Note: the PDK is modified. The flow below ran on IHP SG13G2 with a modified .lib file, in which the cells' delays, pin capacitances and power were randomly rescaled. The results are therefore not those of the original IHP SG13G2. The other PDK files (.lef, .gds, wire RC) are unchanged.

## src/rtl/stopwatch_pkg.sv

```systemverilog
// stopwatch_pkg: shared state encoding, digit one-hot constants and counter-width helpers for the stopwatch mode controller.
package stopwatch_pkg;
  typedef enum logic [2:0] {STOP, RUN, EDIT0, EDIT1, EDIT2, EDIT3} state_t;
  localparam logic [3:0] DIG0 = 4'b0001;
  localparam logic [3:0] DIG1 = 4'b0010;
  localparam logic [3:0] DIG2 = 4'b0100;
  localparam logic [3:0] DIG3 = 4'b1000;
  localparam int PULSE_MAX_DEF = 1_000_000;
  localparam int DB_CYCLES_DEF = 50_000;
  localparam int BLINK_MAX_DEF = 25_000_000;
  localparam int PULSE_W_DEF = $clog2(PULSE_MAX_DEF);
  localparam int DB_W_DEF = $clog2(DB_CYCLES_DEF);
  localparam int BLINK_W_DEF = $clog2(BLINK_MAX_DEF);
  // a modulo-n counter needs at least one bit even when n is 1
  function automatic int cnt_w(input int n);
    return n > 1 ? $clog2(n) : 1;
  endfunction
  function automatic logic is_edit(input state_t s);
    return s inside {EDIT0, EDIT1, EDIT2, EDIT3};
  endfunction
  function automatic logic [3:0] dig(input state_t s);
    return s == EDIT0 ? DIG0 : s == EDIT1 ? DIG1 : s == EDIT2 ? DIG2 : s == EDIT3 ? DIG3 : 4'b0000;
  endfunction
endpackage

```

## src/rtl/stopwatch_mode_ctrl_if.sv

```systemverilog
// stopwatch_mode_ctrl_if: raw buttons in, datapath commands out; master = mode controller, slave = board/datapath side.
interface stopwatch_mode_ctrl_if;
  logic start_stop_i;
  logic set_i;
  logic change_i;
  logic tick_o;
  logic run_o;
  logic clr_o;
  logic [3:0] edit_o;
  logic inc_o;
  logic blink_o;
  modport master(
    input  start_stop_i, set_i, change_i,
    output tick_o, run_o, clr_o, edit_o, inc_o, blink_o
  );
  modport slave(
    output start_stop_i, set_i, change_i,
    input  tick_o, run_o, clr_o, edit_o, inc_o, blink_o
  );
endinterface

```

## src/rtl/stopwatch_mode_ctrl_debouncer.sv

```systemverilog
// button_debouncer: 2-FF synchronizer plus stability counter on an active-low button; press is a one-cycle pulse on the accepted 1->0 change.
module button_debouncer
  import stopwatch_pkg::*;
#(
  parameter int DB_CYCLES = 50_000
) (
  input  logic clk100_i,
  input  logic rstn,
  input  logic btn_n,
  output logic press
);
  localparam int W = cnt_w(DB_CYCLES);
  logic [1:0] sync;
  logic level;
  logic [W-1:0] cnt;
  // cnt holds how many consecutive synchronized samples have disagreed with level
  always_ff @(posedge clk100_i or posedge rstn)
    if (rstn) begin
      sync  <= 2'b11;
      level <= 1'b1;
      cnt   <= '0;
      press <= 1'b0;
    end else begin
      sync  <= {sync[0], btn_n};
      press <= 1'b0;
      if (sync[1] == level)
        cnt <= '0;
      else if (cnt == W'(DB_CYCLES - 1)) begin
        level <= sync[1];
        cnt   <= '0;
        press <= level;
      end else
        cnt <= cnt + 1'b1;
    end
endmodule

```

## src/rtl/stopwatch_mode_ctrl.sv

```systemverilog
// stopwatch_mode_ctrl: debounced RUN/STOP/EDIT mode FSM, 0.01 s tick prescaler and digit-edit commands for the stopwatch datapath.
// Define STOPWATCH_BLINK_EN to build the edited-digit blink generator; otherwise blink_o is tied low.
module stopwatch_mode_ctrl
  import stopwatch_pkg::*;
#(
  parameter int PULSE_MAX = 1_000_000,
  parameter int DB_CYCLES = 50_000,
  parameter int BLINK_MAX = 25_000_000
) (
  input logic clk100_i,
  input logic rstn,
  stopwatch_mode_ctrl_if.master io
);
  localparam int PW = cnt_w(PULSE_MAX);
  if (PULSE_MAX < 1 || DB_CYCLES < 1 || BLINK_MAX < 1)
    $error("stopwatch_mode_ctrl: PULSE_MAX, DB_CYCLES and BLINK_MAX must be >= 1");
  state_t state, nxt;
  logic ev_ss, ev_set, ev_chg;
  logic ss, st, ch;
  logic [PW-1:0] presc, presc_n;
  logic tick_n, run_n, clr_n, inc_n;
  logic [3:0] edit_n;
  logic tick_q, run_q, clr_q, inc_q;
  logic [3:0] edit_q;
  button_debouncer #(.DB_CYCLES(DB_CYCLES)) u_db_ss (
    .clk100_i(clk100_i), .rstn(rstn), .btn_n(io.start_stop_i), .press(ev_ss)
  );
  button_debouncer #(.DB_CYCLES(DB_CYCLES)) u_db_set (
    .clk100_i(clk100_i), .rstn(rstn), .btn_n(io.set_i), .press(ev_set)
  );
  button_debouncer #(.DB_CYCLES(DB_CYCLES)) u_db_chg (
    .clk100_i(clk100_i), .rstn(rstn), .btn_n(io.change_i), .press(ev_chg)
  );
  // simultaneous presses: start_stop beats set beats change, losers are dropped
  assign ss = ev_ss;
  assign st = ev_set & ~ev_ss;
  assign ch = ev_chg & ~ev_ss & ~ev_set;
  always_comb
    nxt = state == STOP ? (ss ? RUN : st ? EDIT0 : STOP)
        : state == RUN  ? (ss ? STOP : RUN)
        : !st           ? state
        : state == EDIT3 ? STOP : state_t'(state + 3'd1);
  // outputs are computed from the next state so they register alongside it
  always_comb begin
    run_n   = nxt == RUN;
    edit_n  = dig(nxt);
    clr_n   = state == STOP && ch;
    inc_n   = is_edit(state) && ch;
    presc_n = (state == RUN && nxt == RUN) ? (presc == PW'(PULSE_MAX - 1) ? '0 : presc + 1'b1) : '0;
    tick_n  = run_n && presc_n == PW'(PULSE_MAX - 1);
  end
  always_ff @(posedge clk100_i or posedge rstn)
    if (rstn) begin
      state  <= STOP;
      presc  <= '0;
      tick_q <= 1'b0;
      run_q  <= 1'b0;
      clr_q  <= 1'b0;
      inc_q  <= 1'b0;
      edit_q <= 4'b0000;
    end else begin
      state  <= nxt;
      presc  <= presc_n;
      tick_q <= tick_n;
      run_q  <= run_n;
      clr_q  <= clr_n;
      inc_q  <= inc_n;
      edit_q <= edit_n;
    end
  assign io.tick_o = tick_q;
  assign io.run_o  = run_q;
  assign io.clr_o  = clr_q;
  assign io.inc_o  = inc_q;
  assign io.edit_o = edit_q;
`ifdef STOPWATCH_BLINK_EN
  localparam int BW = cnt_w(BLINK_MAX);
  logic [BW-1:0] bcnt;
  logic blink_q;
  // any entry into an EDIT state, including EDITn -> EDITn+1, restarts the blink phase lit
  always_ff @(posedge clk100_i or posedge rstn)
    if (rstn) begin
      bcnt    <= '0;
      blink_q <= 1'b0;
    end else if (!is_edit(nxt)) begin
      bcnt    <= '0;
      blink_q <= 1'b0;
    end else if (nxt != state) begin
      bcnt    <= '0;
      blink_q <= 1'b1;
    end else begin
      bcnt    <= bcnt == BW'(BLINK_MAX - 1) ? '0 : bcnt + 1'b1;
      blink_q <= blink_q ^ (bcnt == BW'(BLINK_MAX - 1));
    end
  assign io.blink_o = blink_q;
`else
  assign io.blink_o = 1'b0;
`endif
endmodule

```

## src/flat_wrapper.sv

```systemverilog
// flat-port wrapper written by rule: the top's interface ports become plain ports
module stopwatch_mode_ctrl_flat import stopwatch_pkg::*;
#(
  parameter int PULSE_MAX = 1_000_000,
  parameter int DB_CYCLES = 50_000,
  parameter int BLINK_MAX = 25_000_000
)
  (clk100_i, rstn, io_start_stop_i, io_set_i, io_change_i, io_tick_o, io_run_o, io_clr_o, io_edit_o, io_inc_o, io_blink_o);
  stopwatch_mode_ctrl_if io_i ();
  input logic clk100_i;
  input logic rstn;
  input wire logic [$bits(io_i.start_stop_i)-1:0] io_start_stop_i;
  input wire logic [$bits(io_i.set_i)-1:0] io_set_i;
  input wire logic [$bits(io_i.change_i)-1:0] io_change_i;
  output wire logic [$bits(io_i.tick_o)-1:0] io_tick_o;
  output wire logic [$bits(io_i.run_o)-1:0] io_run_o;
  output wire logic [$bits(io_i.clr_o)-1:0] io_clr_o;
  output wire logic [$bits(io_i.edit_o)-1:0] io_edit_o;
  output wire logic [$bits(io_i.inc_o)-1:0] io_inc_o;
  output wire logic [$bits(io_i.blink_o)-1:0] io_blink_o;
  assign io_i.start_stop_i = io_start_stop_i;
  assign io_i.set_i = io_set_i;
  assign io_i.change_i = io_change_i;
  assign io_tick_o = io_i.tick_o;
  assign io_run_o = io_i.run_o;
  assign io_clr_o = io_i.clr_o;
  assign io_edit_o = io_i.edit_o;
  assign io_inc_o = io_i.inc_o;
  assign io_blink_o = io_i.blink_o;
  stopwatch_mode_ctrl #(.PULSE_MAX(PULSE_MAX), .DB_CYCLES(DB_CYCLES), .BLINK_MAX(BLINK_MAX)) u_core (.clk100_i(clk100_i), .rstn(rstn), .io(io_i));
endmodule
```

## config.mk

```make
export PLATFORM = ihp-sg13g2
export DESIGN_NAME = stopwatch_mode_ctrl_flat
export DESIGN_NICKNAME = d
export VERILOG_FILES = /design/src/rtl/stopwatch_pkg.sv /design/src/rtl/stopwatch_mode_ctrl_if.sv /design/src/rtl/stopwatch_mode_ctrl_debouncer.sv /design/src/rtl/stopwatch_mode_ctrl.sv /design/src/flat_wrapper.sv
export SDC_FILE = /design/constraint.sdc
export NUM_CORES = 1
export LEC_CHECK = 0
export ABC_AREA = 1
export BUFFER_PORTS_ARGS = -buffer_cell sg13g2_buf_1
export CORE_ASPECT_RATIO = 0.6
export CORE_MARGIN = 20
export CORE_UTILIZATION = 30
export DETAILED_ROUTE_END_ITERATION = 10
export GPL_TIMING_DRIVEN = 0
export LIB_FILES = /design/modified/sg13g2_stdcell_typ_1p20V_25C.lib
export SYNTH_ARGS = -nofsm -noshare
export SYNTH_HDL_FRONTEND = slang
export SYNTH_SLANG_ARGS = --single-unit
```

## constraint.sdc

```tcl
create_clock -name clk100_i -period 3.91 [get_ports clk100_i]
set_clock_uncertainty 0.05 [all_clocks]
set_input_delay 0.5865 -clock clk100_i [delete_from_list [all_inputs] [get_ports clk100_i]]
set_output_delay 0.5865 -clock clk100_i [all_outputs]
set_load 0.05 [all_outputs]
```

## ihp-sg13g2_excerpts/config.mk

```make
# Some lines of ihp-sg13g2/config.mk
# The design's config.mk overrides what is set with ?=.
export DONT_USE_CELLS += \
sg13g2_lgcp_1 \
sg13g2_sighold \
sg13g2_slgcp_1 \
sg13g2_dfrbp_2
export IO_PLACER_V ?= Metal2
export IO_PLACER_H ?= Metal3
export MIN_ROUTING_LAYER    ?= Metal2
export MAX_ROUTING_LAYER    ?= Metal5
```

## ihp-sg13g2_excerpts/tech.lef

```lef
# Some lines of ihp-sg13g2/lef/sg13g2_tech.lef
LAYER Metal1
  TYPE ROUTING ;
  DIRECTION HORIZONTAL ;
  PITCH 0.42 ;
  WIDTH 0.16 ;
END Metal1
LAYER Metal2
  TYPE ROUTING ;
  DIRECTION VERTICAL ;
  PITCH 0.48 ;
  WIDTH 0.20 ;
END Metal2
LAYER Metal3
  TYPE ROUTING ;
  DIRECTION HORIZONTAL ;
  PITCH 0.42 ;
  WIDTH 0.20 ;
END Metal3
LAYER Metal4
  TYPE ROUTING ;
  DIRECTION VERTICAL ;
  PITCH 0.48 ;
  WIDTH 0.20 ;
END Metal4
LAYER Metal5
  TYPE ROUTING ;
  DIRECTION HORIZONTAL ;
  PITCH 0.42 ;
  WIDTH 0.20 ;
END Metal5
# Some lines of ihp-sg13g2/lef/sg13g2_stdcell.lef
SITE CoreSite
  CLASS CORE ;
  SIZE 0.48 BY 3.78 ;
END CoreSite
```

## ihp-sg13g2_excerpts/setRC.tcl

```tcl
# Some lines of ihp-sg13g2/setRC.tcl
# Resistance in kohm and capacitance in pF, per um of wire. Final timing uses extracted values instead.
set_layer_rc -layer Metal2 -resistance 2.53519E-03 -capacitance 1.69121E-04
set_layer_rc -layer Metal3 -resistance 1.54329E-03 -capacitance 1.82832E-04
set_layer_rc -layer Metal4 -resistance 6.31424E-04 -capacitance 1.66454E-04
set_layer_rc -layer Metal5 -resistance 6.84051E-04 -capacitance 8.57431E-05
set_wire_rc -signal -resistance 2.07259E-03 -capacitance 1.73072E-04
set_wire_rc -clock -resistance 2.48603E-03 -capacitance 1.44812E-04
```

## ihp-sg13g2_excerpts/modified/cells.lib

```liberty
/* modified .lib (not the original values) */
/* Excerpt of the modified library that the flow read. It holds, for a selection of cell families,
   the type with the most instances after synthesis of run 1. Some cells of the worst setup path
   after synthesis of run 1 are included. Delay tables are given for some arcs of that path, cut to
   the rows and columns near its slews and loads. The other tables are samples, cut to their first
   index points. Other cells, attributes and tables are omitted. */
/* /design/modified/sg13g2_stdcell_typ_1p20V_25C.lib (modified) */
library (sg13g2_stdcell_typ_1p20V_25C) {
  delay_model : table_lookup;
  capacitive_load_unit (1,pf);
  leakage_power_unit : "1pW";
  time_unit : "1ns";
  voltage_unit : "1V";
  nom_voltage : 1.2;
  power_lut_template (POWER_7x7ds1) {
    variable_1 : input_transition_time;
    variable_2 : total_output_net_capacitance;
  }
  lu_table_template (TIMING_DELAY_7x7ds1) {
    variable_1 : input_net_transition;
    variable_2 : total_output_net_capacitance;
  }
  power_lut_template (passive_POWER_7x1ds1) {
    variable_1 : input_transition_time;
  }
  cell (sg13g2_a21oi_1) {
    area : 9.072;
    cell_leakage_power : 95.0159;
    pin (Y) {
      direction : "output";
      function : "!((A1*A2)+B1)";
      max_capacitance : 0.3;
      timing () {
        related_pin : "A1";
        timing_sense : negative_unate;
        timing_type : combinational;
        cell_rise (TIMING_DELAY_7x7ds1) {
          index_1 ("0.0186, 0.0966");
          index_2 ("0.001, 0.0234");
          values ( \
            "0.0516012, 0.196573", \
            "0.0799126, 0.232278" \
          );
        }
      }
    }
    pin (A1) {
      direction : "input";
      capacitance : 0.00286322;
    }
    pin (A2) {
      direction : "input";
      capacitance : 0.00289702;
    }
    pin (B1) {
      direction : "input";
      capacitance : 0.00273438;
    }
  }
  cell (sg13g2_and2_1) {
    area : 9.072;
    cell_leakage_power : 90.8226;
    pin (X) {
      direction : "output";
      function : "(A*B)";
      max_capacitance : 0.3;
      timing () {
        related_pin : "A";
        timing_sense : positive_unate;
        timing_type : combinational;
        cell_rise (TIMING_DELAY_7x7ds1) {
          index_1 ("0.0186, 0.0966, 0.174");
          index_2 ("0.001, 0.0234, 0.039");
          values ( \
            "0.0702754, 0.143187, 0.189512", \
            "0.104396, 0.17834, 0.224584", \
            "0.126788, 0.201607, 0.248091" \
          );
        }
      }
    }
    pin (A) {
      direction : "input";
      capacitance : 0.00193235;
    }
    pin (B) {
      direction : "input";
      capacitance : 0.00192745;
    }
  }
  cell (sg13g2_buf_1) {
    area : 7.2576;
    cell_leakage_power : 57.3648;
    pin (X) {
      direction : "output";
      function : "A";
      max_capacitance : 0.3;
      timing () {
        related_pin : "A";
        timing_sense : positive_unate;
        timing_type : combinational;
        cell_rise (TIMING_DELAY_7x7ds1) {
          index_1 ("0.0186, 0.0966");
          index_2 ("0.001, 0.0234, 0.039");
          values ( \
            "0.05318, 0.123387, 0.170013", \
            "0.0887825, 0.159674, 0.206376" \
          );
        }
      }
    }
    pin (A) {
      direction : "input";
      capacitance : 0.00212759;
    }
  }
  cell (sg13g2_dfrbpq_1) {
    area : 48.9888;
    cell_leakage_power : 255.258;
    pin (Q) {
      direction : "output";
      function : "IQ";
      max_capacitance : 0.3;
      timing () {
        related_pin : "CLK";
        timing_sense : non_unate;
        timing_type : rising_edge;
        cell_rise (TIMING_DELAY_7x7ds1) {
          index_1 ("0.0186, 0.0966");
          index_2 ("0.001, 0.0234, 0.039");
          values ( \
            "0.187574, 0.265867, 0.317846", \
            "0.23266, 0.311642, 0.363761" \
          );
        }
      }
    }
    pin (CLK) {
      direction : "input";
      capacitance : 0.00274198;
      internal_power () {
        rise_power (passive_POWER_7x1ds1) {
          index_1 ("0.0186, 0.0966");
          values ( \
            "0.0180063, 0.0173766" \
          );
        }
      }
    }
    pin (D) {
      direction : "input";
      capacitance : 0.00140542;
    }
    pin (RESET_B) {
      direction : "input";
      capacitance : 0.00503579;
    }
    ff (IQ,IQN) {
      clear : "RESET_B'";
      clocked_on : "CLK";
      next_state : "D";
    }
  }
  cell (sg13g2_inv_1) {
    area : 5.4432;
    cell_leakage_power : 30.8716;
    pin (Y) {
      direction : "output";
      function : "!(A)";
      max_capacitance : 0.3;
      timing () {
        related_pin : "A";
        timing_sense : negative_unate;
        timing_type : combinational;
        cell_rise (TIMING_DELAY_7x7ds1) {
          index_1 ("0.0186, 0.0966, 0.174");
          index_2 ("0.001, 0.0234");
          values ( \
            "0.0201534, 0.083199", \
            "0.0390367, 0.124831", \
            "0.0484701, 0.157809" \
          );
        }
      }
      internal_power () {
        related_pin : "A";
        rise_power (POWER_7x7ds1) {
          index_1 ("0.0186, 0.0966, 0.174");
          index_2 ("0.001, 0.0234");
          values ( \
            "0.00171576, 0.00220636", \
            "0.00171525, 0.00193326", \
            "0.00192258, 0.00187032" \
          );
        }
      }
    }
    pin (A) {
      direction : "input";
      capacitance : 0.00306817;
    }
  }
  cell (sg13g2_inv_2) {
    area : 7.2576;
    pin (Y) {
      direction : "output";
      function : "!(A)";
      max_capacitance : 0.6;
      timing () {
        related_pin : "A";
        timing_sense : negative_unate;
        timing_type : combinational;
        cell_rise (TIMING_DELAY_7x7ds1) {
          index_1 ("0.0186, 0.0966");
          index_2 ("0.001, 0.0468");
          values ( \
            "0.0175242, 0.0826161", \
            "0.0329902, 0.124182" \
          );
        }
      }
    }
    pin (A) {
      direction : "input";
      capacitance : 0.00607212;
    }
  }
  cell (sg13g2_mux2_1) {
    area : 18.144;
    cell_leakage_power : 142.877;
    pin (X) {
      direction : "output";
      function : "(!S*A0)+(S*A1)";
      max_capacitance : 0.3;
      timing () {
        related_pin : "A0";
        timing_sense : positive_unate;
        timing_type : combinational;
        cell_rise (TIMING_DELAY_7x7ds1) {
          index_1 ("0.0186, 0.0966");
          index_2 ("0.001, 0.0234, 0.039");
          values ( \
            "0.074652, 0.141382, 0.183326", \
            "0.108209, 0.175254, 0.217289" \
          );
        }
      }
    }
    pin (A0) {
      direction : "input";
      capacitance : 0.00328105;
    }
    pin (A1) {
      direction : "input";
      capacitance : 0.00340384;
    }
    pin (S) {
      direction : "input";
      capacitance : 0.00595937;
    }
  }
  cell (sg13g2_nand2_1) {
    area : 7.2576;
    pin (Y) {
      direction : "output";
      function : "!(A*B)";
      max_capacitance : 0.3;
      timing () {
        related_pin : "A";
        timing_sense : negative_unate;
        timing_type : combinational;
        cell_fall (TIMING_DELAY_7x7ds1) {
          index_1 ("0.0186, 0.0966, 0.174");
          index_2 ("0.001, 0.0234");
          values ( \
            "0.0301493, 0.124142", \
            "0.0529312, 0.165599", \
            "0.0657727, 0.201198" \
          );
        }
      }
    }
    pin (A) {
      direction : "input";
      capacitance : 0.00227988;
    }
    pin (B) {
      direction : "input";
      capacitance : 0.00235271;
    }
  }
  cell (sg13g2_nand3_1) {
    area : 9.072;
    cell_leakage_power : 66.2604;
    pin (Y) {
      direction : "output";
      function : "!(A*B*C)";
      max_capacitance : 0.3;
      internal_power () {
        related_pin : "C";
        rise_power (POWER_7x7ds1) {
          index_1 ("0.0186, 0.0966, 0.174");
          index_2 ("0.001, 0.0234");
          values ( \
            "0.00456361, 0.00458673", \
            "0.00415163, 0.0043797", \
            "0.00426784, 0.00427025" \
          );
        }
      }
    }
    pin (A) {
      direction : "input";
      capacitance : 0.00227502;
    }
    pin (B) {
      direction : "input";
      capacitance : 0.0023775;
    }
    pin (C) {
      direction : "input";
      capacitance : 0.00235354;
    }
  }
  cell (sg13g2_nor4_1) {
    area : 10.8864;
    cell_leakage_power : 81.8047;
    pin (Y) {
      direction : "output";
      function : "!(A+B+C+D)";
      max_capacitance : 0.3;
      timing () {
        related_pin : "A";
        timing_sense : negative_unate;
        timing_type : combinational;
        cell_rise (TIMING_DELAY_7x7ds1) {
          index_1 ("0.0186, 0.0966");
          index_2 ("0.001, 0.0234, 0.039");
          values ( \
            "0.176122, 0.581555, 0.860274", \
            "0.214565, 0.621183, 0.900608" \
          );
        }
      }
    }
    pin (A) {
      direction : "input";
      capacitance : 0.00277768;
    }
    pin (B) {
      direction : "input";
      capacitance : 0.00279279;
    }
    pin (C) {
      direction : "input";
      capacitance : 0.00276427;
    }
    pin (D) {
      direction : "input";
      capacitance : 0.00263431;
    }
  }
  cell (sg13g2_o21ai_1) {
    area : 9.072;
    cell_leakage_power : 100.046;
    pin (Y) {
      direction : "output";
      function : "!((A1+A2)*B1)";
      max_capacitance : 0.3;
      timing () {
        related_pin : "A1";
        timing_sense : negative_unate;
        timing_type : combinational;
        cell_rise (TIMING_DELAY_7x7ds1) {
          index_1 ("0.0186, 0.0966");
          index_2 ("0.001, 0.0234");
          values ( \
            "0.0909044, 0.304133", \
            "0.129674, 0.348204" \
          );
        }
      }
    }
    pin (A1) {
      direction : "input";
      capacitance : 0.00279839;
    }
    pin (A2) {
      direction : "input";
      capacitance : 0.0027727;
    }
    pin (B1) {
      direction : "input";
      capacitance : 0.00266399;
    }
  }
  cell (sg13g2_tielo) {
    area : 7.2576;
    cell_leakage_power : 27.767;
    pin (L_LO) {
      direction : "output";
      function : "0";
    }
  }
  cell (sg13g2_xor2_1) {
    area : 14.5152;
    cell_leakage_power : 166.335;
    pin (X) {
      direction : "output";
      function : "(A^B)";
      max_capacitance : 0.3;
      timing () {
        related_pin : "A";
        timing_sense : non_unate;
        timing_type : combinational;
        cell_rise (TIMING_DELAY_7x7ds1) {
          index_1 ("0.0186, 0.0966");
          index_2 ("0.001, 0.0234, 0.039");
          values ( \
            "0.04933, 0.16016, 0.236068", \
            "0.0733653, 0.187964, 0.264119" \
          );
        }
      }
    }
    pin (A) {
      direction : "input";
      capacitance : 0.00603253;
    }
    pin (B) {
      direction : "input";
      capacitance : 0.00539239;
    }
  }
}
```

# results with the modified .lib
; ---- The excerpt's cells in the synthesized netlist of run 1
[synth_cells_by_type]
columns = cell_type, n, area_um2
row1 = inv_1, 162, 881.8
row2 = dfrbpq_1, 91, 4458.0
row3 = nand3_1, 79, 716.7
row4 = nand2_1, 62, 450.0
row5 = inv_2, 15, 108.9
row6 = nor4_1, 12, 130.6
row7 = buf_1, 5, 36.3
row8 = xor2_1, 3, 43.5
row9 = a21oi_1, 3, 27.2
row10 = mux2_1, 2, 36.3
row11 = and2_1, 1, 9.1
row12 = o21ai_1, 1, 9.1
row13 = tielo, 1, 7.3
row14 = other types (9), 107, 1077.8
row15 = total, 544, 7992.4

; ---- Cell delays on the worst setup path before layout of run 1
; Ideal clock, no wire load.
[synth_path_start]
kind = reg-to-reg
launch_clk_at_ns = 0.0000
[synth_arcs]
columns = cell_type, arc, edges, input_transition_ns, load_pF, cell_delay_ns, t_out_ns
row1 = dfrbpq_1, CLK->Q, rise->rise, 0.0000, 0.0078, 0.2006, 0.2006
row2 = nand2_2, B->Y, rise->fall, 0.0520, 0.0076, 0.0589, 0.2596
row3 = inv_1, A->Y, fall->rise, 0.0397, 0.0045, 0.0360, 0.2956
row4 = nand2_2, A->Y, rise->fall, 0.0300, 0.0076, 0.0457, 0.3412
row5 = inv_1, A->Y, fall->rise, 0.0372, 0.0045, 0.0353, 0.3766
row6 = nand2_2, A->Y, rise->fall, 0.0295, 0.0105, 0.0522, 0.4287
row7 = inv_2, A->Y, fall->rise, 0.0454, 0.0070, 0.0325, 0.4612
row8 = nand2_2, A->Y, rise->fall, 0.0262, 0.0076, 0.0446, 0.5058
row9 = inv_1, A->Y, fall->rise, 0.0387, 0.0023, 0.0290, 0.5349
row10 = nand2_1, A->Y, rise->fall, 0.0216, 0.0075, 0.0585, 0.5934
row11 = inv_1, A->Y, fall->rise, 0.0567, 0.0045, 0.0409, 0.6344
row12 = nand2_2, A->Y, rise->fall, 0.0333, 0.0076, 0.0468, 0.6811
row13 = [5 not listed], n/a, n/a, n/a, n/a, n/a, n/a
row14 = nand2_1, A->Y, rise->fall, 0.0211, 0.0076, 0.0586, 0.9330
row15 = inv_1, A->Y, fall->rise, 0.0570, 0.0045, 0.0410, 0.9740
row16 = nand2_2, A->Y, rise->fall, 0.0334, 0.0076, 0.0467, 1.0207
row17 = inv_1, A->Y, fall->rise, 0.0385, 0.0023, 0.0290, 1.0498
row18 = nand2_1, A->Y, rise->fall, 0.0215, 0.0076, 0.0587, 1.1085
row19 = inv_1, A->Y, fall->rise, 0.0570, 0.0045, 0.0410, 1.1495
row20 = nand2_2, A->Y, rise->fall, 0.0334, 0.0105, 0.0533, 1.2028
row21 = inv_2, A->Y, fall->rise, 0.0466, 0.0046, 0.0290, 1.2318
row22 = nand2_1, A->Y, rise->fall, 0.0220, 0.0045, 0.0459, 1.2777
row23 = nand2_1, A->Y, fall->rise, 0.0412, 0.0023, 0.0329, 1.3106
row24 = nand3_1, A->Y, rise->fall, 0.0244, 0.0030, 0.0582, 1.3687
row25 = inv_1, A->Y, fall->rise, 0.0529, 0.0014, 0.0298, 1.3985
[synth_path_end]
arrival_time_ns = 1.3985
t_required_ns = 3.7208
slack_ns = 2.3223

# results with the modified .lib
==> results of run 1 <==
worst max-delay path, delay by kind of cell, from the launching register on:
family | cells | cell delay (ps)
xor+xnor | 1 | 90
simple gates | 8 | 1110
flops | 1 | 240
buf+inv | 6 | 300
stage by stage:
step	hold slack, ps	std cells
2_1_floorplan	171	544
5_1_grt	187	599
3_5_place_dp	172	577
6_report	182	599
3_3_place_gp	172	556
4_1_cts	183	599
layer usage:
layer / GRT usage [%] / share of wire (%) / vias up
Metal1: - / - / 1810
Metal2: 7.56 / 48 / 1349
Metal3: 7.10 / 52 / 27
Metal4: 0 / 0.65 / 0
Metal5: 0 / 0 / -
where the power goes:
part | switching, mW | total (mW) | internal [mW]
combinational | 0.0227 | 0.0391 | 0.0163
sequential | 0.00296 | 2.07 | 2.06
clock | 0.270 | 1.36 | 1.09
total | 0.296 | 3.46 | 3.17
flip-flops by register name (all words and copies together) (netlist names), 2 cells and up:
register              count
u_core.u_db_set.sync      2
u_core.u_db_ss.sync       2
u_core.u_db_chg.sync      2
u_core.u_db_ss.cnt       16
u_core.u_db_set.cnt      16
u_core.u_db_chg.cnt      16
u_core.state              3
u_core.io.edit_o          4
u_core.presc             20
area by class of cell:
class / instances / share of cell area, %
Inverter: 177 / 11.0
Sequential cell: 91 / 49.5
Buffer: 5 / 0.403
Clock inverter: 5 / 0.302
Clock buffer: 17 / 8.32
Timing Repair Buffer: 33 / 2.66
Multi-Input combinational cell: 270 / 27.8
Tie cell: 1 / 0.0806
worst min-delay path by stage:
stage,from,to,slack (ps),cells after the start
4_1_cts,u_core.u_db_set.sync[0]$_DFF_PP1_,u_core.u_db_set.sync[1]$_DFF_PP1_,180,0
5_1_grt,u_core.u_db_set.sync[0]$_DFF_PP1_,u_core.u_db_set.sync[1]$_DFF_PP1_,190,0
2_1_floorplan,u_core.u_db_chg.sync[0]$_DFF_PP1_,u_core.u_db_chg.sync[1]$_DFF_PP1_,170,0
3_5_place_dp,u_core.u_db_set.sync[0]$_DFF_PP1_,u_core.u_db_set.sync[1]$_DFF_PP1_,170,0
6_report,u_core.u_db_set.sync[0]$_DFF_PP1_,u_core.u_db_set.sync[1]$_DFF_PP1_,180,0
3_3_place_gp,u_core.u_db_chg.sync[0]$_DFF_PP1_,u_core.u_db_chg.sync[1]$_DFF_PP1_,170,0
cells in the final DEF, fill, tap and decap left out:
master	n
a21oi_1	3
and2_1	1
buf_1	38
buf_16	16
buf_8	1
dfrbpq_1	91
inv_1	167
inv_2	15
mux2_1	2
nand2_1	62
nand2_2	31
nand2b_1	46
nand3_1	79
nand3b_1	3
nand4_1	18
nor2_1	3
nor2_2	1
nor2b_1	1
nor3_1	2
nor4_1	12
o21ai_1	1
tielo	1
xnor2_1	2
xor2_1	3
cells by family (layout without fill, tap and decap cells):
group	after synthesis	after routing	synth area share (%)
other	1	1	0.0908
AND/OR/NAND/NOR	259	259	29.5
AO/OA/AOI/OAI	4	4	0.454
multiplexers	2	2	0.454
XOR/XNOR	5	5	0.908
buffers and inverters	182	237	12.8
flip-flops	91	91	55.8
==> flow_metrics.tcl, run 1 <==
set metrics [dict create \
    status "finished with violations" \
    violations "max-fanout violations" \
    crit_end "u_core.presc[19]$_DFF_PP0_" \
    syn_avg_cell_area_um2 14.7 \
    hold_buffers 0 \
    final_core_util_pct 35.4 \
    grt_pass1_vias 3362 \
    hold_viol_final 0 \
    grt_setup_unrepaired "no" \
    cpMostUsedCell "nand4_1" \
    diodes 0 \
    reg2reg_to "u_core.presc[19]$_DFF_PP0_" \
    setup_viol 0 \
    grt_antenna_before_repair 0 \
    yosys.area.top_type_share_pct 55.8 \
    setup_tns_ps 0 \
    clock.fmax_mhz 522 \
    yosysMostFrequentCell "inv_1" \
    nWellTaps 0 \
    drt_wl_total_um 10800 \
    overflow 0 \
    hp-class "reg -> reg" \
    synth_flop_cell "dfrbpq_1" \
    ys_seq_elements 91 \
    ioPinCount 14 \
    htreeDepth 4 \
    yosysSeqAreaShare_pct 55.8 \
    gp_congestion 0.461 \
    crit_slowest_cell "dfrbpq_1" \
    antenna_left 0 \
    drt_first_iter_violations 81 \
    cts-buffers-inserted 17 \
    crit_start "u_core.presc[1]$_DFF_PP0_" \
    cts_buffer_depth 2 \
    startpoint_type "flop" \
    die_w_um 251 \
    syn2layout_area_growth_pct 12.7 \
    multi_input_area_um2 2500 \
    drt-metal2-wl_um 5150 \
    worstPathArrival_ps 2040 \
    cp-end-kind "flop" \
    worst_slack_ps 1990 \
    drv_fanout 1 \
    syn_area_um2 7990 \
    synth_common_cells "inv_1, dfrbpq_1, nand3_1, nand2_1, nand2b_1" \
    fillers 1594 \
    yosysWarnings 1 \
    worstMarginPinSlew_ps 387 \
    die_y_um 166 \
    drv_cap 0 \
    grt_max_degree 17 \
    synth_cells 544 \
    grt_pass1_wl_um 18100 \
    slew_headroom_pct 84.6 \
    min_period_ps 1920 \
    place_ws_ps 2020 \
    io_buffers 12 \
    cts_tree "done" \
    cts_setup_buffers 0 \
    place_area_um2 8230 \
    cts.sinks 91 \
    regArea_um2 4460 \
    drv_slew 0 \
    clk_latency_ps 310 \
    ir_drop_mv 2.12 \
    metal4RoutedLength_um 70 \
    p_leak_nw 526 \
    dieArea_um2 41700 \
    synthTopCellsByArea "dfrbpq_1, inv_1, nand3_1" \
    via_count 3186 \
    root_buffer "buf_8" \
    grtUsageTotal_pct 3.66 \
    finalCritPeriodShare_pct 49.0 \
    worst-setup-path-type "reg -> reg" \
    wl_per_cell_um 18.0 \
    reg2reg_from "u_core.presc[1]$_DFF_PP0_" \
    drc_errors 0 \
    post_cts_resized 0 \
    pwr_density_cell_nw_per_um2 385 \
    power_mw 3.46 \
    viasPerCell 5.32 \
    worstPathMaxFanout 4 \
    reg2reg_slack_ps 1990 \
    synth_nets 549 \
    fp-row-count 32 \
    clk_pin_slew_ps 30 \
    core_area_um2 25400 \
    dp_hpwl_um 8130 \
    initial_utilization_pct 31.4 \
    drive_gt1_share_pct 10.7 \
    fin_area_um2 9010 \
    max_stage_delay_ps 240 \
    path_cells "nand2_2 > inv_2 > nand4_1 > inv_1 > nand4_1 > inv_1 > nand4_1 > inv_2 > nand4_1 > inv_2 > nand4_1 > nand2b_1 > xnor2_1 > nand2_2 > inv_2" \
    crit_required_ps 4040 \
    synth_cell_type_count 22 \
    dr.pass1.iters 4 \
    wl_metal3_um 5580 \
    yosys.area.top_type "dfrbpq_1" \
    nNetsFinal 601 \
    r2r_cells 15 \
]
Power figures use the tool's default switching activity.
==> run 2, diff against run 1 <==
--- a/config.mk
+++ b/config.mk
@@ -5,7 +5,7 @@
 export SDC_FILE = /design/constraint.sdc
 export NUM_CORES = 1
 export LEC_CHECK = 0
-export ABC_AREA = 1
+export ABC_AREA = 0
 export BUFFER_PORTS_ARGS = -buffer_cell sg13g2_buf_1
 export CORE_ASPECT_RATIO = 0.6
 export CORE_MARGIN = 20
==> constraint.sdc (replaced) <==
create_clock -name clk100_i -period 1.91 [get_ports clk100_i]
set_clock_uncertainty 0.05 [all_clocks]
set_input_delay 0.2865 -clock clk100_i [delete_from_list [all_inputs] [get_ports clk100_i]]
set_output_delay 0.2865 -clock clk100_i [all_outputs]
set_load 0.05 [all_outputs]
# results with the modified .lib
==> flow_metrics.tcl, run 2 <==
set metrics [dict create \
    grt_antenna_before_repair 0 \
    drv_slew 0 \
    die_w_um 247 \
    worstPathMaxFanout 8 \
    slew_headroom_pct 77.3 \
    stdcell_count 479 \
    hold_viol_final 0 \
    fillers 1577 \
    yosysSeqAreaShare_pct 57.6 \
    crit_required_ps 2020 \
    switchingPower_uw 615 \
    core_area_um2 25000 \
    dr.pass1.iters 4 \
    clock.fmax_mhz 557 \
    final_common_cell "dfrbpq_1" \
    hold_buffers 0 \
    fp-row-count 32 \
    pwr_density_cell_nw_per_um2 812 \
    yosys.area.top_type_share_pct 57.6 \
    grt_max_degree 17 \
    power_mw 7.11 \
    setup_viol 0 \
    dp_cells 457 \
    via_count 2837 \
    overflow 0 \
    drive_gt1_share_pct 6.26 \
    cts_buffer_depth 2 \
    p_leak_nw 521 \
    worst-setup-path-type "reg -> reg" \
    die_y_um 164 \
    grt_pass1_vias 3130 \
    crit_slowest_cell "nor4_2" \
    grt_setup_unrepaired "no" \
    regArea_um2 4460 \
    setup_tns_ps 0 \
    viasPerCell 5.92 \
    htreeDepth 4 \
    synth_nets 430 \
    startpoint_type "flop" \
    io_buffers 12 \
    grtUsageTotal_pct 3.84 \
    finalCritPeriodShare_pct 94.1 \
    cts_setup_buffers 0 \
    synth_common_cells "dfrbpq_1, nor2_1, xnor2_1, nand2_1, inv_1" \
    clk_pin_slew_ps 30 \
    largest_register_ffs 20 \
    post_cts_resized 0 \
    violations "max-fanout violations" \
    ir_drop_mv 5.87 \
    drc_errors 0 \
    ioPinCount 14 \
    multi_input_area_um2 3000 \
    ys_seq_elements 91 \
    drt_wl_total_um 10800 \
    drt_first_iter_violations 74 \
    synth_cells 425 \
    root_buffer "buf_8" \
    clockPowerShare_pct 39.2 \
    worstMarginPinSlew_ps 568 \
    hp-class "in -> reg" \
    drv_cap 0 \
    place_area_um2 7970 \
    drv_fanout 1 \
    p_int_mw 6.49 \
    path_cells "nand4_1 > buf_4 > nor4_2 > xor2_1 > nor3_1 > and4_1" \
    wl_metal3_um 5070 \
    regMostFlops "u_core.presc" \
    worstPathArrival_ps 1910 \
    yosys.area.top_type "dfrbpq_1" \
    antenna_left 0 \
    initial_utilization_pct 30.9 \
    clk_latency_ps 310 \
    drt-metal2-wl_um 5670 \
    wl_per_cell_um 22.5 \
    cts.sinks 91 \
    cts-buffers-inserted 17 \
    synth_cell_type_count 31 \
    metal4RoutedLength_um 57 \
    dieArea_um2 40700 \
    diodes 0 \
    dp_hpwl_um 8000 \
    synthTopCellsByArea "dfrbpq_1, xnor2_1, nor2_1" \
    seqPwrFrac_pct 59.7 \
    synth_flop_cell "dfrbpq_1" \
    syn2layout_area_growth_pct 13.1 \
    switching_share_pct 8.65 \
    syn_area_um2 7740 \
    cts_tree "done" \
    status "finished with violations" \
    most-common-layout-cells "dfrbpq_1, nor2_1, xnor2_1, buf_1, nand2_1" \
    nNetsFinal 481 \
    final_core_util_pct 35.0 \
    syn_avg_cell_area_um2 18.2 \
    grt_pass1_wl_um 18200 \
    min_period_ps 1800 \
    max_stage_delay_ps 480 \
    pwr-share-comb_pct 1.1 \
    cp-end-kind "flop" \
    fin_area_um2 8750 \
    gp_congestion 0.465 \
    yosysWarnings 1 \
    nWellTaps 0 \
    yosysMostFrequentCell "dfrbpq_1" \
]
[run 2: cell count changes after synthesis, sizes merged, moves of 11 or more]
cell	delta
xor2	+22
xnor2	+42
buf	+11
inv	-151
nand2b	-41
nor3	+20
nand2	-61
nand3	-66
nor2	+75
[run 2: power groups by stage]
stage               clock, mW  combinational, mW  sequential (mW)
finish                   2.79             0.0766             4.24
global route             2.90             0.0860             4.24
CTS                      2.83             0.0794             4.24
detailed placement          0             0.0792             4.28
global placement            0             0.0640             4.29
floorplan                   0             0.0506             4.28
[run 2: worst paths after layout]
path | from | to | slack [ps] | cells past startpoint
setup / recovery | u_core.presc[4]$_DFF_PP0_ | u_core.io.tick_o$_DFF_PP0_ | 110 | 6
hold / removal | io_change_i | u_core.u_db_chg.sync[0]$_DFF_PP1_ | 40 | 2
hold reg to reg | u_core.u_db_set.sync[0]$_DFF_PP1_ | u_core.u_db_set.sync[1]$_DFF_PP1_ | 180 | 0
max in group asynchronous | rstn | u_core.u_db_chg.cnt[3]$_DFF_PP0_ | 720 | 6
min in group asynchronous | rstn | u_core.u_db_ss.cnt[5]$_DFF_PP0_ | 500 | 4
setup reg to reg | u_core.presc[4]$_DFF_PP0_ | u_core.io.tick_o$_DFF_PP0_ | 110 | 6
[run 2: logic make-up after synthesis]
kind of cell	share of synthesized area [%]
compound gates	1.34
xor+xnor	12.9
buf+inv	3.52
flops	57.6
mux	0.234
other cells	0.0938
simple gates	24.3
[run 2: metal layers]
metal   track usage (%)  share of wire, %  up-vias
Metal5                0            0.0093        -
Metal4                0              0.53        2
Metal3             6.74                47       25
Metal2             8.86                52     1246
Metal1                -                 -     1564
[run 2: critical path: cells and delay by family (launching register included)]
kind	cells	cell delay, ps
AND/OR/NAND/NOR	4	1030
flip-flops	1	260
XOR/XNOR	1	180
buffers and inverters	1	130
[run 2: layout make-up]
| type | instances | share of cell area (%) |
|---|---|---|
| Tie cell | 1 | 0.0829 |
| Sequential cell | 91 | 50.9 |
| Timing Repair Buffer | 32 | 2.65 |
| Buffer | 16 | 1.49 |
| Multi-Input combinational cell | 291 | 34.3 |
| Clock buffer | 17 | 8.56 |
| Clock inverter | 5 | 0.311 |
| Inverter | 26 | 1.64 |
[run 2: stage by stage]
step                      setup slack [ps]  hold slack [ps]
after floorplan                        440              171
after global placement                 105              174
after detailed placement               125              175
after CTS                             97.6             21.9
after global routing                  7.73             25.7
final                                  113             41.5
==> run 3, diff against run 2 <==
==> constraint.sdc (replaced) <==
create_clock -name clk100_i -period 2.3 [get_ports clk100_i]
set_clock_uncertainty 0.05 [all_clocks]
set_input_delay 0.345 -clock clk100_i [delete_from_list [all_inputs] [get_ports clk100_i]]
set_output_delay 0.345 -clock clk100_i [all_outputs]
set_load 0.05 [all_outputs]
# results with the modified .lib
==> flow_metrics.tcl, run 3 (synthesis results as in run 2) <==
set metrics [dict create \
    gr-max-usage-layer "Metal2" \
    grt_setup_unrepaired "no" \
    clk_latency_ps 320 \
    nWellTaps 0 \
    initial_utilization_pct 30.9 \
    setup_viol 0 \
    grt_max_degree 17 \
    cts_setup_buffers 0 \
    p_leak_nw 522 \
    fin_area_um2 8760 \
    antenna_left 0 \
    via_count 2901 \
    hold_viol_final 0 \
    gp_congestion 0.465 \
    cts-buffers-inserted 17 \
    die_w_um 247 \
    drv_slew 0 \
    use_metal4_pct 0 \
    drt_first_iter_violations 123 \
    nNetsFinal 482 \
    grt_antenna_before_repair 0 \
    hp-start "io_start_stop_i" \
    clock.fmax_mhz 570 \
    violations "max-fanout violations" \
    worstMarginPinSlew_ps 483 \
    fp-row-count 32 \
    place_area_um2 7980 \
    htreeDepth 4 \
    hold_buffers 0 \
    cp-end-kind "flop" \
    hp-class "in -> reg" \
    startpoint_type "flop" \
    dr.pass1.iters 4 \
    diodes 0 \
    ir_drop_mv 4.13 \
    dieArea_um2 40700 \
    drv_fanout 1 \
    syn2layout_area_growth_pct 13.1 \
    die_y_um 164 \
    worstPathArrival_ps 1870 \
    io_buffers 12 \
    drt_wl_total_um 10800 \
    reg2reg_slack_ps 550 \
    core_area_um2 25000 \
    grt_pass1_wl_um 18000 \
    worstPathMaxFanout 8 \
    largest_register_ffs 20 \
    overflow 0 \
    final_common_cell "dfrbpq_1" \
    grtUsageTotal_pct 3.84 \
    root_buffer "buf_8" \
    cts_tree "done" \
    viasPerCell 6.04 \
    most-common-layout-cells "dfrbpq_1, nor2_1, xnor2_1, buf_1, nand2_1" \
    fillers 1568 \
    drc_errors 0 \
    regMostFlops "u_core.presc" \
    post_cts_resized 0 \
    grt_pass1_vias 3065 \
    wl_per_cell_um 22.6 \
    final_core_util_pct 35.0 \
    dp_hpwl_um 8070 \
    ioPinCount 14 \
    use_metal2_pct 8.85 \
    drive_gt1_share_pct 6.04 \
    clk_pin_slew_ps 30 \
    crit_start "u_core.presc[3]$_DFF_PP0_" \
    cts.sinks 91 \
    min_period_ps 1750 \
    crit_required_ps 2420 \
    finalCritPeriodShare_pct 76.3 \
    pwr_density_cell_nw_per_um2 675 \
    setup_tns_ps 0 \
    power_mw 5.91 \
    reg2reg_from "u_core.presc[3]$_DFF_PP0_" \
    use_metal3_pct 6.76 \
    drv_cap 0 \
    cts_buffer_depth 2 \
    slew_headroom_pct 80.7 \
    status "finished with violations" \
    worst-setup-path-type "reg -> reg" \
]
[run 3: where the power goes]
group,internal [mW],switching (mW)
combinational,0.0282,0.0363
sequential,3.51,0.00865
clock,1.85,0.470
total,5.39,0.515
[run 3: per-stage QoR]
stage / std cells / setup slack [ps] / hold WS (ps)
6_report: 480 / 545 / 98.0
5_1_grt: 480 / 432 / 81.2
4_1_cts: 480 / 544 / 80.2
3_5_place_dp: 458 / 549 / 172
3_3_place_gp: 437 / -548 / 174
2_1_floorplan: 425 / 74.9 / 171
[run 3: area by class of cell]
type                    count  area [µm²]  share of cell area [%]
plain buffers              16         131                    1.49
clock buffers              17         749                    8.56
clock inverters             5        27.2                   0.311
inverters                  26         142                    1.62
multi-input cells         291        3000                    34.3
flip-flops and latches     91        4460                    50.9
tie cells                   1        7.26                  0.0829
repair buffers             33         240                    2.74
[run 3: worst paths after layout]
path / end / cells after the start
setup / recovery: u_core.io.tick_o$_DFF_PP0_ / 6
hold / removal: u_core.u_db_ss.sync[0]$_DFF_PP1_ / 2
setup reg to reg: u_core.io.tick_o$_DFF_PP0_ / 6
hold reg to reg: u_core.u_db_set.sync[1]$_DFF_PP1_ / 0
max in group asynchronous: u_core.u_db_set.cnt[0]$_DFF_PP0_ / 5
min in group asynchronous: u_core.u_db_ss.level$_DFFE_PP1P_ / 4
[run 3: routing by layer]
metal | routed length (µm) | share of wire [%]
Metal5 | 33 | 0.30
Metal2 | 5560 | 51
Metal4 | 93 | 0.86
Metal3 | 5160 | 48
[run 3: critical path: stages (launching register included)]
cell and delay [ps]:
dfrbpq_1 260, nand4_1 140, buf_4 140, nor4_2 460
xor2_1 160, nor3_1 190, and4_1 210
